Note: the PDK is modified. The flow below ran on IHP SG13G2 with a modified .lib file, in which the cells' delays, pin capacitances and power were randomly rescaled. The results are therefore not those of the original IHP SG13G2. The other PDK files (.lef, .gds, wire RC) are unchanged.

**src/rtl/flit_demux1to4.sv**
```systemverilog
// Registered 1-to-4 flit demultiplexer: one valid/ready input stream steered by sel
// into four independent output FIFOs, each with its own valid/ready sink interface.
module flit_demux1to4 #(
  parameter int DATA_W = 64,
  parameter int DEPTH  = 2,
  localparam int PTR_W = $clog2(DEPTH)
) (
  input  logic                     clk,
  input  logic                     reset_n,
  input  logic [DATA_W-1:0]        din,
  input  logic                     din_valid,
  input  logic [1:0]               sel,
  output logic                     din_ready,
  output logic [DATA_W-1:0]        dout_0,
  output logic [DATA_W-1:0]        dout_1,
  output logic [DATA_W-1:0]        dout_2,
  output logic [DATA_W-1:0]        dout_3,
  output logic [3:0]               dout_valid,
  input  logic [3:0]               dout_ready,
  output logic [4*(PTR_W+1)-1:0]   occ
);

  localparam logic [PTR_W:0] DEPTH_C = (PTR_W+1)'(DEPTH);

  logic [3:0]             full;
  logic [3:0]             push;
  logic [3:0]             pop;
  logic [3:0][DATA_W-1:0] head;

  // Readiness looks only at registered occupancy, so a same-cycle pop never unblocks a full FIFO.
  assign din_ready = ~full[sel];

  generate
    for (genvar gi = 0; gi < 4; gi++) begin : g_fifo
      logic [DATA_W-1:0] mem_q [DEPTH];
      logic [DATA_W-1:0] mem_d [DEPTH];
      logic [PTR_W-1:0]  wr_ptr_q, wr_ptr_d;
      logic [PTR_W-1:0]  rd_ptr_q, rd_ptr_d;
      logic [PTR_W:0]    occ_q, occ_d;

      assign push[gi] = din_valid & din_ready & (sel == 2'(gi));
      assign pop[gi]  = (occ_q != '0) & dout_ready[gi];
      assign full[gi] = (occ_q == DEPTH_C);

      always_comb begin
        mem_d    = mem_q;
        wr_ptr_d = wr_ptr_q;
        rd_ptr_d = rd_ptr_q;
        occ_d    = occ_q;
        if (push[gi]) begin
          mem_d[wr_ptr_q] = din;
          wr_ptr_d        = wr_ptr_q + PTR_W'(1);
        end
        if (pop[gi]) begin
          rd_ptr_d = rd_ptr_q + PTR_W'(1);
        end
        case ({push[gi], pop[gi]})
          2'b10:   occ_d = occ_q + (PTR_W+1)'(1);
          2'b01:   occ_d = occ_q - (PTR_W+1)'(1);
          default: occ_d = occ_q;
        endcase
      end

      always_ff @(posedge clk) begin
        if (!reset_n) begin
          for (int i = 0; i < DEPTH; i++) begin
            mem_q[i] <= '0;
          end
          wr_ptr_q <= '0;
          rd_ptr_q <= '0;
          occ_q    <= '0;
        end else begin
          mem_q    <= mem_d;
          wr_ptr_q <= wr_ptr_d;
          rd_ptr_q <= rd_ptr_d;
          occ_q    <= occ_d;
        end
      end

      assign head[gi]                          = mem_q[rd_ptr_q];
      assign dout_valid[gi]                    = (occ_q != '0);
      assign occ[gi*(PTR_W+1) +: (PTR_W+1)]    = occ_q;

`ifndef SYNTHESIS
      a_occ_range: assert property (@(posedge clk) disable iff (!reset_n) occ_q <= DEPTH_C);
      a_no_underflow: assert property (@(posedge clk) disable iff (!reset_n)
        !(pop[gi] && (occ_q == '0)));
`endif
    end
  endgenerate

  assign dout_0 = head[0];
  assign dout_1 = head[1];
  assign dout_2 = head[2];
  assign dout_3 = head[3];

`ifndef SYNTHESIS
  a_sel_stable: assert property (@(posedge clk) disable iff (!reset_n)
    (din_valid && !din_ready) |=> (!din_valid || sel == $past(sel)));
`endif

endmodule

```
**config.mk**
```make
export PLATFORM = ihp-sg13g2
export DESIGN_NAME = flit_demux1to4
export DESIGN_NICKNAME = d
export VERILOG_FILES = /design/src/rtl/flit_demux1to4.sv
export SDC_FILE = /design/constraint.sdc
export NUM_CORES = 1
export LEC_CHECK = 0
export BUFFER_PORTS_ARGS = -buffer_cell sg13g2_buf_2
export CAP_MARGIN = 20
export CORE_MARGIN = 35
export CORE_UTILIZATION = 25
export CTS_BUF_LIST = sg13g2_buf_4 sg13g2_buf_8
export CTS_CLUSTER_DIAMETER = 40
export CTS_CLUSTER_SIZE = 5
export DETAILED_ROUTE_END_ITERATION = 16
export LIB_FILES = /design/modified/sg13g2_stdcell_typ_1p20V_25C.lib
export PLACE_DENSITY = 0.41
export SYNTH_ARGS = -nofsm -noshare
export SYNTH_HDL_FRONTEND = slang
export SYNTH_SLANG_ARGS = --single-unit
```
**constraint.sdc**
```tcl
create_clock -name clk -period 1.48 [get_ports clk]
set_input_delay 0.444 -clock clk [delete_from_list [all_inputs] [get_ports clk]]
set_output_delay 0.444 -clock clk [all_outputs]
set_load 0.01 [all_outputs]
```
**ihp-sg13g2_excerpts/config.mk**
```make
# Some lines of ihp-sg13g2/config.mk
# The design's config.mk overrides what is set with ?=.
export DONT_USE_CELLS += \
sg13g2_lgcp_1 \
sg13g2_sighold \
sg13g2_slgcp_1 \
sg13g2_dfrbp_2
export IO_PLACER_V ?= Metal2
export IO_PLACER_H ?= Metal3
export CORE_MARGIN ?= 17.5
export PLACE_DENSITY ?= 0.65
export MIN_ROUTING_LAYER    ?= Metal2
export MAX_ROUTING_LAYER    ?= Metal5
```
**ihp-sg13g2_excerpts/tech.lef**
```lef
# Some lines of ihp-sg13g2/lef/sg13g2_tech.lef
LAYER Metal2
  TYPE ROUTING ;
  DIRECTION VERTICAL ;
  PITCH 0.48 ;
  WIDTH 0.20 ;
END Metal2
LAYER Metal3
  TYPE ROUTING ;
  DIRECTION HORIZONTAL ;
  PITCH 0.42 ;
  WIDTH 0.20 ;
END Metal3
LAYER Metal4
  TYPE ROUTING ;
  DIRECTION VERTICAL ;
  PITCH 0.48 ;
  WIDTH 0.20 ;
END Metal4
LAYER Metal5
  TYPE ROUTING ;
  DIRECTION HORIZONTAL ;
  PITCH 0.42 ;
  WIDTH 0.20 ;
END Metal5
# Some lines of ihp-sg13g2/lef/sg13g2_stdcell.lef
SITE CoreSite
  CLASS CORE ;
  SIZE 0.48 BY 3.78 ;
END CoreSite
```
**ihp-sg13g2_excerpts/setRC.tcl**
```tcl
# Some lines of ihp-sg13g2/setRC.tcl
# kohm/um and pF/um, for estimates until the routed wires are extracted.
set_layer_rc -layer Metal2 -resistance 2.53519E-03 -capacitance 1.69121E-04
set_layer_rc -layer Metal3 -resistance 1.54329E-03 -capacitance 1.82832E-04
set_layer_rc -layer Metal4 -resistance 6.31424E-04 -capacitance 1.66454E-04
set_layer_rc -layer Metal5 -resistance 6.84051E-04 -capacitance 8.57431E-05
set_wire_rc -signal -resistance 2.07259E-03 -capacitance 1.73072E-04
set_wire_rc -clock -resistance 2.48603E-03 -capacitance 1.44812E-04
```
**ihp-sg13g2_excerpts/modified/cells.lib**
```liberty
/* modified .lib (not the original values) */
/* An excerpt, not the whole library; the values are the modified ones that the flow read. Cells:
   for some kinds of gate, the type with the most total area after synthesis of the first run. It
   also covers part of the worst setup path after layout of the first run. Some of that path's arcs
   have their delay table, with only the index points near the path's slews and loads. Of an arc's
   conditions, only those that set its delay on the path are kept. Further tables are examples, with
   their first few index points only. Other cells, attributes and tables are omitted. */
/* /design/modified/sg13g2_stdcell_typ_1p20V_25C.lib (modified) */
library (sg13g2_stdcell_typ_1p20V_25C) {
  delay_model : table_lookup;
  capacitive_load_unit (1,pf);
  leakage_power_unit : "1pW";
  time_unit : "1ns";
  voltage_unit : "1V";
  nom_voltage : 1.2;
  power_lut_template (POWER_7x7ds1) {
    variable_1 : input_transition_time;
    variable_2 : total_output_net_capacitance;
  }
  lu_table_template (TIMING_DELAY_7x7ds1) {
    variable_1 : input_net_transition;
    variable_2 : total_output_net_capacitance;
  }
  power_lut_template (passive_POWER_7x1ds1) {
    variable_1 : input_transition_time;
  }
  cell (sg13g2_a21oi_1) {
    area : 9.072;
    cell_leakage_power : 250.705;
    pin (Y) {
      direction : "output";
      function : "!((A1*A2)+B1)";
      timing () {
        related_pin : "A1";
        timing_sense : negative_unate;
        timing_type : combinational;
        cell_rise (TIMING_DELAY_7x7ds1) {
          index_1 ("0.0186, 0.0966");
          index_2 ("0.001, 0.0234, 0.039");
          values ( \
            "0.0436265, 0.166194, 0.249924", \
            "0.0675625, 0.196381, 0.280506" \
          );
        }
      }
    }
    pin (A1) {
      direction : "input";
      capacitance : 0.00298378;
      rise_capacitance : 0.00295606;
      fall_capacitance : 0.0030115;
    }
    pin (A2) {
      direction : "input";
      capacitance : 0.003019;
      rise_capacitance : 0.00306486;
      fall_capacitance : 0.00297313;
    }
    pin (B1) {
      direction : "input";
      capacitance : 0.00284951;
      rise_capacitance : 0.00291931;
      fall_capacitance : 0.00277971;
    }
  }
  cell (sg13g2_and2_1) {
    area : 9.072;
    cell_leakage_power : 194.03;
    pin (X) {
      direction : "output";
      function : "(A*B)";
      timing () {
        related_pin : "A";
        timing_sense : positive_unate;
        timing_type : combinational;
        cell_rise (TIMING_DELAY_7x7ds1) {
          index_1 ("0.0186, 0.0966, 0.174");
          index_2 ("0.001, 0.0234");
          values ( \
            "0.0583418, 0.118872", \
            "0.0866687, 0.148056", \
            "0.105258, 0.167372" \
          );
        }
      }
    }
    pin (A) {
      direction : "input";
      capacitance : 0.00216118;
      rise_capacitance : 0.00216271;
      fall_capacitance : 0.00215963;
    }
    pin (B) {
      direction : "input";
      capacitance : 0.0021557;
      rise_capacitance : 0.00220107;
      fall_capacitance : 0.00211033;
    }
  }
  cell (sg13g2_buf_1) {
    area : 7.2576;
    pin (X) {
      direction : "output";
      function : "A";
      timing () {
        related_pin : "A";
        timing_sense : positive_unate;
        timing_type : combinational;
        cell_rise (TIMING_DELAY_7x7ds1) {
          index_1 ("0.0186, 0.0966, 0.174");
          index_2 ("0.039, 0.0648");
          values ( \
            "0.0937457, 0.136183", \
            "0.113796, 0.156167", \
            "0.126462, 0.168905" \
          );
        }
      }
    }
    pin (A) {
      direction : "input";
      capacitance : 0.00192388;
      rise_capacitance : 0.00194882;
      fall_capacitance : 0.00189894;
    }
  }
  cell (sg13g2_buf_2) {
    area : 9.072;
    pin (X) {
      direction : "output";
      function : "A";
      timing () {
        related_pin : "A";
        timing_sense : positive_unate;
        timing_type : combinational;
        cell_rise (TIMING_DELAY_7x7ds1) {
          index_1 ("0.0186, 0.0966");
          index_2 ("0.0468, 0.078, 0.1296");
          values ( \
            "0.0744592, 0.100281, 0.142732", \
            "0.0971866, 0.12298, 0.165401" \
          );
        }
        cell_fall (TIMING_DELAY_7x7ds1) {
          index_1 ("0.0186, 0.0966");
          index_2 ("0.001, 0.0468");
          values ( \
            "0.0360181, 0.0723151", \
            "0.0574239, 0.0944879" \
          );
        }
      }
    }
    pin (A) {
      direction : "input";
      capacitance : 0.00222637;
      rise_capacitance : 0.00226355;
      fall_capacitance : 0.00218919;
    }
  }
  cell (sg13g2_buf_8) {
    area : 23.5872;
    cell_leakage_power : 962.839;
    pin (X) {
      direction : "output";
      function : "A";
    }
    pin (A) {
      direction : "input";
      capacitance : 0.00728091;
      rise_capacitance : 0.00740252;
      fall_capacitance : 0.00715931;
    }
  }
  cell (sg13g2_dfrbpq_1) {
    area : 48.9888;
    cell_leakage_power : 1036.35;
    pin (Q) {
      direction : "output";
      function : "IQ";
      timing () {
        related_pin : "CLK";
        timing_sense : non_unate;
        timing_type : rising_edge;
        cell_rise (TIMING_DELAY_7x7ds1) {
          index_1 ("0.0186, 0.0966, 0.174");
          index_2 ("0.0234, 0.039");
          values ( \
            "0.130718, 0.156274", \
            "0.153224, 0.178849", \
            "0.168297, 0.193916" \
          );
        }
      }
    }
    pin (CLK) {
      direction : "input";
      capacitance : 0.00326822;
      rise_capacitance : 0.00350383;
      fall_capacitance : 0.00299334;
      internal_power () {
        rise_power (passive_POWER_7x1ds1) {
          index_1 ("0.0186, 0.0966");
          values ( \
            "0.00762229, 0.00735574" \
          );
        }
      }
    }
    pin (D) {
      direction : "input";
      capacitance : 0.00167515;
      rise_capacitance : 0.00166325;
      fall_capacitance : 0.00168707;
    }
    pin (RESET_B) {
      direction : "input";
      capacitance : 0.00600226;
      rise_capacitance : 0.00601398;
      fall_capacitance : 0.00599249;
    }
    ff (IQ,IQN) {
      clear : "RESET_B'";
      clocked_on : "CLK";
      next_state : "D";
    }
  }
  cell (sg13g2_inv_1) {
    area : 5.4432;
    cell_leakage_power : 139.867;
    pin (Y) {
      direction : "output";
      function : "!(A)";
      timing () {
        related_pin : "A";
        timing_sense : negative_unate;
        timing_type : combinational;
        cell_rise (TIMING_DELAY_7x7ds1) {
          index_1 ("0.0186, 0.0966, 0.174");
          index_2 ("0.001, 0.0234, 0.039");
          values ( \
            "0.0113106, 0.0466933, 0.0704754", \
            "0.0219084, 0.0700585, 0.0947881", \
            "0.0272026, 0.0885665, 0.11618" \
          );
        }
      }
    }
    pin (A) {
      direction : "input";
      capacitance : 0.00341227;
      rise_capacitance : 0.00347385;
      fall_capacitance : 0.00335069;
    }
  }
  cell (sg13g2_mux2_1) {
    area : 18.144;
    cell_leakage_power : 529.629;
    pin (X) {
      direction : "output";
      function : "(!S*A0)+(S*A1)";
      timing () {
        related_pin : "S";
        timing_sense : negative_unate;
        timing_type : combinational;
        when : "(A0 * !A1)";
        cell_fall (TIMING_DELAY_7x7ds1) {
          index_1 ("0.0186, 0.0966, 0.174, 0.3294");
          index_2 ("0.001, 0.0234");
          values ( \
            "0.0817781, 0.120764", \
            "0.101475, 0.140418", \
            "0.114027, 0.1529", \
            "0.132031, 0.17096" \
          );
        }
      }
      internal_power () {
        related_pin : "S";
        rise_power (POWER_7x7ds1) {
          index_1 ("0.0186, 0.0966, 0.174");
          index_2 ("0.001, 0.0234");
          values ( \
            "0.0100752, 0.0104977", \
            "0.00997383, 0.0103749", \
            "0.0099392, 0.0102617" \
          );
        }
      }
    }
    pin (A0) {
      direction : "input";
      capacitance : 0.00230786;
      rise_capacitance : 0.0023431;
      fall_capacitance : 0.00227261;
    }
    pin (A1) {
      direction : "input";
      capacitance : 0.00239423;
      rise_capacitance : 0.00242933;
      fall_capacitance : 0.00235913;
    }
    pin (S) {
      direction : "input";
      capacitance : 0.00419176;
      rise_capacitance : 0.00423017;
      fall_capacitance : 0.00415334;
    }
  }
  cell (sg13g2_nand3_1) {
    area : 9.072;
    cell_leakage_power : 154.317;
    pin (Y) {
      direction : "output";
      function : "!(A*B*C)";
      timing () {
        related_pin : "A";
        timing_sense : negative_unate;
        timing_type : combinational;
        cell_rise (TIMING_DELAY_7x7ds1) {
          index_1 ("0.0186, 0.0966");
          index_2 ("0.001, 0.0234");
          values ( \
            "0.0156273, 0.0545262", \
            "0.0300695, 0.0807445" \
          );
        }
      }
    }
    pin (A) {
      direction : "input";
      capacitance : 0.00285097;
      rise_capacitance : 0.00288658;
      fall_capacitance : 0.00281536;
    }
    pin (B) {
      direction : "input";
      capacitance : 0.0029794;
      rise_capacitance : 0.00308376;
      fall_capacitance : 0.00287503;
    }
    pin (C) {
      direction : "input";
      capacitance : 0.00294938;
      rise_capacitance : 0.00306925;
      fall_capacitance : 0.00282951;
    }
  }
  cell (sg13g2_nor2_1) {
    area : 7.2576;
    cell_leakage_power : 217.26;
    pin (Y) {
      direction : "output";
      function : "!(A+B)";
      timing () {
        related_pin : "A";
        timing_sense : negative_unate;
        timing_type : combinational;
        cell_rise (TIMING_DELAY_7x7ds1) {
          index_1 ("0.0186, 0.0966, 0.174");
          index_2 ("0.001, 0.0234");
          values ( \
            "0.0276856, 0.114125", \
            "0.043303, 0.134666", \
            "0.0517889, 0.152589" \
          );
        }
      }
    }
    pin (A) {
      direction : "input";
      capacitance : 0.00325353;
      rise_capacitance : 0.00322303;
      fall_capacitance : 0.00328402;
    }
    pin (B) {
      direction : "input";
      capacitance : 0.00312339;
      rise_capacitance : 0.00320226;
      fall_capacitance : 0.00304451;
    }
  }
  cell (sg13g2_o21ai_1) {
    area : 9.072;
    cell_leakage_power : 225.419;
    pin (Y) {
      direction : "output";
      function : "!((A1+A2)*B1)";
      timing () {
        related_pin : "A1";
        timing_sense : negative_unate;
        timing_type : combinational;
        cell_rise (TIMING_DELAY_7x7ds1) {
          index_1 ("0.0186, 0.0966, 0.174");
          index_2 ("0.001, 0.0234");
          values ( \
            "0.05481, 0.183374", \
            "0.0781856, 0.209946", \
            "0.0933849, 0.232687" \
          );
        }
      }
      internal_power () {
        related_pin : "B1";
        rise_power (POWER_7x7ds1) {
          index_1 ("0.0186, 0.0966");
          index_2 ("0.001, 0.0234");
          values ( \
            "0.0012083, 0.00157471", \
            "0.00109887, 0.00140631" \
          );
        }
      }
    }
    pin (A1) {
      direction : "input";
      capacitance : 0.00333783;
      rise_capacitance : 0.00342954;
      fall_capacitance : 0.00324613;
    }
    pin (A2) {
      direction : "input";
      capacitance : 0.00330719;
      rise_capacitance : 0.00349226;
      fall_capacitance : 0.00312212;
    }
    pin (B1) {
      direction : "input";
      capacitance : 0.00317753;
      rise_capacitance : 0.00326662;
      fall_capacitance : 0.00308844;
    }
  }
  cell (sg13g2_or3_1) {
    area : 12.7008;
    cell_leakage_power : 201.173;
    pin (X) {
      direction : "output";
      function : "(A+B+C)";
      timing () {
        related_pin : "A";
        timing_sense : positive_unate;
        timing_type : combinational;
        cell_rise (TIMING_DELAY_7x7ds1) {
          index_1 ("0.0186, 0.0966, 0.174");
          index_2 ("0.001, 0.0234");
          values ( \
            "0.0516451, 0.105758", \
            "0.0843536, 0.138782", \
            "0.106591, 0.161893" \
          );
        }
      }
    }
    pin (A) {
      direction : "input";
      capacitance : 0.0025164;
      rise_capacitance : 0.00252667;
      fall_capacitance : 0.00250615;
    }
    pin (B) {
      direction : "input";
      capacitance : 0.0024518;
      rise_capacitance : 0.00248745;
      fall_capacitance : 0.00241615;
    }
    pin (C) {
      direction : "input";
      capacitance : 0.00233099;
      rise_capacitance : 0.00242441;
      fall_capacitance : 0.00223758;
    }
  }
  cell (sg13g2_tiehi) {
    area : 7.2576;
    cell_leakage_power : 96.9704;
    pin (L_HI) {
      direction : "output";
      function : "1";
    }
  }
  cell (sg13g2_xor2_1) {
    area : 14.5152;
    cell_leakage_power : 314.189;
    pin (X) {
      direction : "output";
      function : "(A^B)";
      timing () {
        related_pin : "A";
        timing_sense : non_unate;
        timing_type : combinational;
        cell_rise (TIMING_DELAY_7x7ds1) {
          index_1 ("0.0186, 0.0966");
          index_2 ("0.001, 0.0234");
          values ( \
            "0.0446319, 0.144907", \
            "0.0663781, 0.170063" \
          );
        }
      }
    }
    pin (A) {
      direction : "input";
      capacitance : 0.00574527;
      rise_capacitance : 0.00581365;
      fall_capacitance : 0.00567688;
    }
    pin (B) {
      direction : "input";
      capacitance : 0.00513561;
      rise_capacitance : 0.00521677;
      fall_capacitance : 0.00505445;
    }
  }
}
```
The following results are with the modified .lib, not the original.
Word-level counts from Yosys, hierarchy flattened

Index checks and enable logic that the tools add are counted.

Flip-flop bits (word level): 528
Input bits: 73
Output and inout bits: 269
Logic and storage cells: 125

Add/subtract/negate cells: 16
Magnitude comparators: 13
Equal/unequal tests: 15
Multiplexer cells: 30
Bitwise logic cells: 18
Reductions and logical operators: 13

Operators by type and width:

| operator                                                             | count |
|---|---|
| 64-bit 2-to-1 mux                                                    | 16 |
| 128-bit bitwise mux                                                  | 4 |
| 64-bit demux with 1-bit select                                       | 4 |
| 2-bit == test, second input constant                                 | 10 |
| 2-bit greater-or-equal comparator, second input constant             | 8 |
| 1-bit inverter with 2-bit output                                     | 8 |
| 2-bit one-hot mux with 2 select lines                                | 4 |
| 2-bit nonzero test                                                   | 8 |
| 2-bit by 1-bit == test with 1-bit output, second input constant      | 5 |
| 1-bit AND                                                            | 9 |
| 1-bit adder, second input constant                                   | 8 |
| 2-bit by 1-bit adder with 2-bit output, second input constant        | 4 |
| 2-bit by 1-bit < comparator with 1-bit output, second input constant | 4 |
| 2-bit by 1-bit subtractor with 2-bit output, second input constant   | 4 |
| 1-bit logical AND                                                    | 4 |
| 2-bit by 3-bit < comparator with 1-bit output, second input constant | 1 |
| 1-bit binary-select mux with 2-bit select                            | 1 |
| 2-bit logical NOT                                                    | 1 |
| 1-bit 2-to-1 mux                                                     | 1 |
| 1-bit inverter                                                       | 1 |

Logic depth before layout (Yosys ltp)

Gate-level depths: netlist of the first run.

Depth in word-level cells: 8
Mapped depth: 9
Gate-level depth less buffers: 5

Worst setup path after synthesis of the first run

Ideal clock, no wire load.

Path kind: input port to output port
From: input port sel[0]
To: output port din_ready
Arrival: 621 ps
Data required time: 1036 ps
Slack: 415 ps
Stages: 3
Path buffers: 1
Cells stage by stage: buf_8 -> mux4_1 -> inv_1

Word-level cells in the longest chain between the ends: 3

Ends and longest elaborated chain:

| element                                   | RTL line | text |
|---|---|---|
| from (decl)                               | 12       | `input logic [1:0] sel,` |
| 1-bit binary-select mux with 2-bit select | 31       | `assign din_ready = ~full[sel];` |
| 1-bit 2-to-1 mux (implied by the code)    | 31       |  |
| 1-bit inverter                            | 31       |  |
| to (decl)                                 | 13       | `output logic din_ready,` |

No other way between the ends. The select of a mux whose other input is x is not followed.

Worst setup path in the final report of the first run

From: register g_fifo[3].rd_ptr_q
To: output port dout_3[43]

Word-level cells in the longest chain between the ends: 4

Ends and longest elaborated chain:

| element                                                | RTL line | text |
|---|---|---|
| from (decl)                                            | 38       | `logic [PTR_W-1:0] rd_ptr_q, rd_ptr_d;` |
| from (signal assigned)                                 | 75       | `rd_ptr_q <= rd_ptr_d;` |
| 1-bit inverter with 2-bit output (implied by the code) | 80       | `assign head[gi] = mem_q[rd_ptr_q];` |
| 64-bit 2-to-1 mux (implied by the code) (3 in series)  | 80       |  |
| to (decl)                                              | 17       | `output logic [DATA_W-1:0] dout_3,` |

No other way between the ends. The select of a mux whose other input is x is not followed.

The excerpt's cells in the synthesized netlist of the first run

Instances and area:

| library cell     | count | area (µm²) |
|---|---|---|
| dfrbpq_1         | 528   | 25866.1 |
| mux2_1           | 257   | 4663.0 |
| o21ai_1          | 456   | 4136.8 |
| nand3_1          | 450   | 4082.4 |
| buf_8            | 78    | 1839.8 |
| buf_1            | 154   | 1117.7 |
| a21oi_1          | 75    | 680.4 |
| buf_2            | 40    | 362.9 |
| nor2_1           | 14    | 101.6 |
| inv_1            | 13    | 70.8 |
| xor2_1           | 4     | 58.1 |
| or3_1            | 4     | 50.8 |
| and2_1           | 2     | 18.1 |
| tiehi            | 1     | 7.3 |
| other types (17) | 266   | 2438.5 |
| total            | 2342  | 45494.2 |

Worst setup path after layout of the first run, arc by arc

Extracted parasitics: loads include the wires, and delays are computed at the effective capacitance, not at the whole load.

Path kind: flip-flop to output port
Launch clock arrival: 0.2371 ns

Arcs:

| library cell | pins   | edge in and out | wire delay to the input (ns) | input transition (ns) | output load (pF) | arc delay (ns) |
|---|---|---|---|---|---|---|
| dfrbpq_1     | CLK->Q | rise->rise      | 0.0000                       | 0.0134                | 0.0306           | 0.1403 |
| buf_2        | A->X   | rise->rise      | 0.0014                       | 0.0764                | 0.0811           | 0.1178 |
| buf_1        | A->X   | rise->rise      | 0.0038                       | 0.1012                | 0.0524           | 0.1356 |
| mux2_1       | S->X   | rise->fall      | 0.0004                       | 0.1286                | 0.0209           | 0.1408 |
| buf_2        | A->X   | fall->fall      | 0.0009                       | 0.0529                | 0.0153           | 0.0567 |

Arrival: 0.8350 ns
Data required time: 1.0360 ns
Slack: 0.2010 ns

The following results are with the modified .lib, not the original.
==> impl_metrics.yaml, run 1 <==
floorplanning:
  fp-row-count: 112
  coreArea_um2: 180000
  die_h_um: 497
  ioPinCount: 342
  nWellTaps: 0
  initial_core_util_pct: 25.2
  die_area_um2: 247000
  die_w_um: 497
clocking:
  clock_sinks: 528
  cts-root-buf: "buf_8"
  clockBufferDepth: 4
  cts_setup_buffers: 0
  htree_levels: 5
  cts_buffers: 199
  cts_tree: "built"
  cts.clk_slew.worst_paths_ns: 0.01
  clk_latency_ns: 0.24
routing:
  drt-metal2-wl_um: 61100
  wl_metal4_um: 458
  wl_per_cell_um: 32.5
  final_antenna_net_count: 0
  firstDrtPassIters: 4
  drc: 0
  dr_wl_metal3_um: 55300
  routed_via_density: 5.36
  num_vias: 19300
  drt_wl_total_um: 117000
  initialDrtViolationCount: 579
worst_setup_path:
  crit_top_cell: "buf_2"
  rr_worst_depth: 7
  required_ns: 1.04
  cp_max_fo: 8
  cp_slowest_stage_delay_ns: 0.14
  crit_path_start_kind: "flop"
  worstPathCellList: "buf_2 > buf_1 > mux2_1 > buf_2"
  crit_type: "flop to primary output"
  slowest_stage: "dfrbpq_1"
  endpoint_kind: "primary output"
  cp.arrival_ns: 0.84
power_and_ir_drop:
  p_comb_share_pct: 5.5
  sw_frac_of_total_pct: 21.6
  leakagePower_nw: 13400
  power_frac_seq_pct: 43.7
  vdd_drop_max_v: 0.0118
  internal-power_mw: 24.6
  clock_power_share_pct: 50.8
  power_density_nw_per_um2: 550
  netSwitchingPower_mw: 6.80
logic_synthesis:
  ys.flop_type: "dfrbpq_1"
  syn_avg_cell_area_um2: 19.4
  yosysSeqAreaShare_pct: 56.9
  yosysUniqueCellTypes: 31
  synthCells: 2342
  ys_seq_elements: 528
  yosys_warnings: 1
  netlist_area_um2: 45500
placement:
  dp_cells: 3294
  place_congestion: 0.531
  port_buffers: 341
  hpwl_um: 93500
cells_and_area:
  nFillCells: 12000
  drive_gt1_share_pct: 18.6
  seq_area_um2: 25900
  fin_nets: 3568
  multiInputGateArea_um2: 15800
  stdcell_count: 3597
  area.growth.synth_to_final_pct: 25.6
  antenna_cells: 0
global_routing:
  grt_pass1_vias: 21100
  gr-total-overflow: 0
  grt_pass1_wl_um: 167000
  grt_start_max_net_pins: 17
  track_usage_pct: 6.07
  antenna_found_initial: 1
timing:
  skew_ns: 0.00751
  period_needed_ns: 1.28
  slew_headroom_pct: 91.2
  fmax_ghz: 0.782
  worst_pin_slew_ns: 0.221
  post-route-period-util_pct: 86.4
  drv_fanout: 1
  rsz0062_at_grt: "false"
  finalMaxSlewViolations: 0
  setup-tns-final_ns: 0
  final-hold-violation-count: 0
  final-setup-viol-count: 0
min_path:
  hold_depth: 2
  min_path_type: "flop to flop"
status:
  violations: "fanout limit"
  status: "finished with violations"
run:
  max_cap_violations: 0
[per-layer routing]
| layer | part of all wire (%) | GRT usage [%] | up-vias |
|---|---|---|---|
| Metal5 | 0.0043 | 0 | - |
| Metal4 | 0.39 | 0 | 2 |
| Metal3 | 47 | 10.7 | 56 |
| Metal2 | 52 | 13.8 | 8690 |
| Metal1 | - | - | 10500 |
[cell usage after synthesis, drive strengths merged, types with 3 or more instances]
master / number / area share (%)
o21ai: 456 / 9.1
nand3: 450 / 9.0
inv: 13 / 0.16
nor2b: 7 / 0.16
nor3: 5 / 0.10
or3: 4 / 0.11
nand3b: 4 / 0.11
buf: 304 / 8.3
dfrbpq: 528 / 57
nand2b: 68 / 1.4
a21oi: 75 / 1.5
nand2: 138 / 2.2
xor2: 4 / 0.13
a221oi: 3 / 0.096
mux2: 257 / 10
nor2: 14 / 0.22
[what timing repair did]
item                                    CTS  global route
hold buffers                              0             0
resized for setup                         2             1
endpoints found under the setup margin   14             2
[cells in the final DEF (no fill, tap or decap)]
| master | netlist | routed |
|---|---|---|
| a21oi_1 | 75 | 75 |
| tiehi | 1 | 528 |
| nand3_1 | 450 | 450 |
| nand2_1 | 138 | 138 |
| a221oi_1 | 3 | 3 |
| buf_1 | 154 | 324 |
| or4_1 | 1 | 1 |
| inv_1 | 13 | 59 |
| nor2b_2 | 2 | 2 |
| mux4_1 | 1 | 1 |
| or3_1 | 4 | 4 |
| nand2b_1 | 67 | 67 |
| and2_1 | 2 | 2 |
| dfrbpq_1 | 528 | 526 |
| dfrbpq_2 | 0 | 2 |
| or2_1 | 2 | 2 |
| mux2_1 | 257 | 257 |
| inv_2 | 0 | 35 |
| nand3b_1 | 4 | 4 |
| nor4_1 | 1 | 1 |
| buf_2 | 40 | 405 |
| nor2b_1 | 5 | 5 |
| nor4_2 | 1 | 1 |
| xor2_1 | 4 | 4 |
| inv_4 | 0 | 13 |
| nor3_1 | 5 | 5 |
| nor2_1 | 14 | 14 |
| buf_8 | 78 | 209 |
| o21ai_1 | 456 | 456 |
| a22oi_1 | 1 | 1 |
| and3_1 | 1 | 1 |
| nand2b_2 | 1 | 1 |
| a21o_1 | 1 | 1 |
[worst max-delay path, delay by kind of cell (launching register included)]
family	cells	cell delay (ns)
buffers and inverters	3	0.32
DFF	1	0.14
muxes	1	0.14
[power groups by stage]
stage	Combinational (mW)	Sequential, mW	Clock [mW]
final	1.73	13.7	16.0
after CTS	1.79	13.7	16.2
after floorplan	1.17	13.8	0
after global routing	1.97	13.8	17.0
after global placement	1.79	13.8	0
after detailed placement	1.79	13.8	0
[final cells by class]
| type | count | share of cell area, % |
|---|---|---|
| inverters | 13 | 0.124 |
| multi-input cells | 1496 | 27.6 |
| clock buffers | 209 | 8.63 |
| clock inverters | 94 | 1.13 |
| repair buffers | 729 | 10.5 |
| flip-flops and latches | 528 | 45.3 |
| tie cells | 528 | 6.71 |
[stage by stage]
step | total power [mW] | utilization (%) | worst slack (ns) | hold WS [ns] | instance area (µm²)
final | 31.5 | 31.7 | 0.201 | 0.168 | 57100
after global routing | 32.7 | 31.7 | 0.0140 | 0.175 | 57100
after CTS | 31.7 | 31.7 | 0.0304 | 0.170 | 57100
after detailed placement | 15.6 | 28.6 | 0.188 | 0.167 | 51600
after global placement | 15.6 | 28.6 | 0.182 | 0.164 | 51600
after floorplan | 14.9 | - | 0.415 | 0.160 | 49300
[kinds of logic after synthesis]
group / count (synthesis) / synth area share (%)
AO/OA/AOI/OAI: 536 / 10.7
XOR/XNOR: 4 / 0.128
buffers and inverters: 317 / 8.47
flip-flops: 528 / 56.9
multiplexers: 258 / 10.3
other: 1 / 0.0160
AND/OR/NAND/NOR: 698 / 13.5
[path summary, 6_finish.rpt]
kind / from / to / slack, ns
setup / recovery: g_fifo[3].rd_ptr_q / dout_3[43] / 0.20
hold / removal: g_fifo[2].mem_q[100] / g_fifo[2].mem_q[100] / 0.17
setup reg to reg: g_fifo[1].occ_q[1] / g_fifo[1].mem_q[1] / 0.49
hold reg to reg: g_fifo[2].mem_q[100] / g_fifo[2].mem_q[100] / 0.17
[state kept, by name, summed over array words and instances, names as in the netlist]
name	count
g_fifo.mem_q	512
g_fifo.wr_ptr_q	4
g_fifo.rd_ptr_q	4
g_fifo.occ_q	8
Note: power is estimated with default switching activity, not from simulation.
==> run 2, diff against run 1 <==
- clock period: 1.48 -> 1.3 ns (I/O delays scaled with it)
The following results are with the modified .lib, not the original.
==> run 2 against run 1 <==
  * The run still ends with fanout limit unresolved
  * Via count increased by 0.35%
  * Total power up 14%
  * Worst hold slack worse by 0.00054 ns
  * Cell area rose by 0.47%
  * Worst setup slack got worse by 0.062 ns
  * Largest cell class unchanged
  * Highest routed layer is now Metal4
  * Register-to-register slack got worse by 0.10 ns
==> impl_metrics.yaml, run 2 (synthesized netlist as in run 1, its figures left out) <==
status:
  status: "finished with violations"
  violations: "fanout limit"
timing:
  final-hold-violation-count: 0
  fmax_ghz: 0.861
  period_needed_ns: 1.16
  post-route-period-util_pct: 89.3
  rsz0062_at_grt: "false"
  slew_headroom_pct: 91.9
  hold-worst-slack_ns: 0.167
  setup-tns-final_ns: 0
  finalMaxSlewViolations: 0
  skew_ns: 0.00626
  setup_ws_ns: 0.139
  final-setup-viol-count: 0
  drv_fanout: 1
  worst_pin_slew_ns: 0.204
worst_setup_path:
  cp_slowest_stage_delay_ns: 0.12
  endpoint_kind: "primary output"
  worstPathCellList: "buf_4 > buf_2 > buf_2 > mux2_1 > buf_2"
  required_ns: 0.91
  crit_path_start_kind: "flop"
  crit_start: "g_fifo[0].rd_ptr_q"
  cp_max_fo: 8
  rr_worst_depth: 7
  endpoint: "dout_0[0]"
  crit_type: "flop to primary output"
  r2r_slack_ns: 0.39
  slowest_stage: "dfrbpq_1"
  cp.arrival_ns: 0.77
  reg2reg_from: "g_fifo[1].occ_q[1]"
  crit_top_cell: "buf_2"
  rr_endpoint: "g_fifo[1].mem_q[78]"
floorplanning:
  initial_core_util_pct: 25.2
  ioPinCount: 342
  fp-row-count: 112
  coreArea_um2: 180000
  die_h_um: 497
  die_w_um: 497
  die_area_um2: 247000
  nWellTaps: 0
placement:
  port_buffers: 341
  placed_cell_area_um2: 51800
  dp_cells: 3314
  place_ws_ns: 0.0270
  place_congestion: 0.533
  hpwl_um: 93300
global_routing:
  grt_pass1_vias: 20900
  grt_start_max_net_pins: 17
  metal4_usage_pct: 0
  top_usage_layer: "Metal2"
  track_usage_pct: 6.03
  use_metal2_pct: 13.7
  antenna_found_initial: 1
  metal3_usage_pct: 10.7
  grt_pass1_wl_um: 166000
  gr-total-overflow: 0
run:
  max_cap_violations: 0
clocking:
  clk_latency_ns: 0.24
  cts.clk_slew.worst_paths_ns: 0.01
  clockBufferDepth: 4
  cts_tree: "built"
  cts_setup_buffers: 0
  cts_hold_buf: 0
  clock_sinks: 528
  cts-root-buf: "buf_8"
  htree_levels: 5
  cts_buffers: 201
cells_and_area:
  regMostFlops: "g_fifo.mem_q"
  fin_nets: 3590
  fin_area_um2: 57400
  stdcell_count: 3613
  final_cell_mix: "tiehi (528), dfrbpq_1 (526), o21ai_1 (456)"
  area.growth.synth_to_final_pct: 26.2
  top_regs: "g_fifo.mem_q (512), g_fifo.occ_q (8)"
  antenna_cells: 0
  utilization_pct: 31.8
  nFillCells: 12000
  drive_gt1_share_pct: 19.5
  final_common_cell: "tiehi"
  largest_reg_flops: 512
routing:
  drt_wl_total_um: 117000
  routed_via_density: 5.36
  num_vias: 19400
  final_antenna_net_count: 0
  firstDrtPassIters: 4
  wl_per_cell_um: 32.2
  drc: 0
  initialDrtViolationCount: 629
power_and_ir_drop:
  vdd_drop_max_v: 0.00865
  leakagePower_nw: 13400
  power_density_nw_per_um2: 624
  power_mw: 35.8
min_path:
  hold_depth: 2
  min_path_type: "flop to flop"
[run 2: changes by cell type in the layout (fill, tap and decap cells not counted)]
cell,delta
buf_4,+14
inv_2,-8
buf_1,-23
inv_1,+3
buf_2,+29
inv_4,+1
[run 2: worst min path at each step]
stage	slack [ns]	start	to
6_report	0.17	g_fifo[2].mem_q[31]	g_fifo[2].mem_q[31]
5_1_grt	0.17	g_fifo[2].mem_q[1]	g_fifo[2].mem_q[1]
4_1_cts	0.17	g_fifo[3].mem_q[91]	g_fifo[3].mem_q[91]
3_5_place_dp	0.17	g_fifo[1].mem_q[123]	g_fifo[1].mem_q[123]
3_3_place_gp	0.16	g_fifo[2].mem_q[92]	g_fifo[2].mem_q[92]
2_1_floorplan	0.16	g_fifo[0].mem_q[117]	g_fifo[0].mem_q[117]
[run 2: layout make-up]
| class | instances | area [µm²] | share of cell area (%) |
|---|---|---|---|
| sequential | 528 | 25900 | 45.1 |
| multi-input combinational | 1496 | 15800 | 27.5 |
| timing repair buffer | 749 | 6330 | 11.0 |
| clock buffer | 209 | 4930 | 8.59 |
| tie | 528 | 3830 | 6.68 |
| clock inverter | 90 | 615 | 1.07 |
| inverter | 13 | 70.8 | 0.123 |
[run 2: power breakdown]
part           switching (mW)  internal (mW)  total (mW)
logic                    1.26          0.742        2.00
clock network            6.37           11.8        18.2
registers               0.112           15.5        15.6
[run 2: worst max-delay path, delay by kind of cell, from the launching register on]
family                 cells  cell delay, ns
multiplexers               1            0.10
buffers and inverters      4            0.30
flip-flops                 1            0.12
[run 2: repair_timing]
action | in CTS | in global routing
gates cloned | 0 | 0
gates resized for setup | 8 | 15
setup endpoints to repair | 102 | 80
[run 2: metal layers]
| metal | part of all wire (%) | routed length [µm] |
|---|---|---|
| Metal4 | 0.34 | 391 |
| Metal2 | 52 | 60700 |
| Metal3 | 48 | 55400 |
| Metal5 | 0 | 0 |
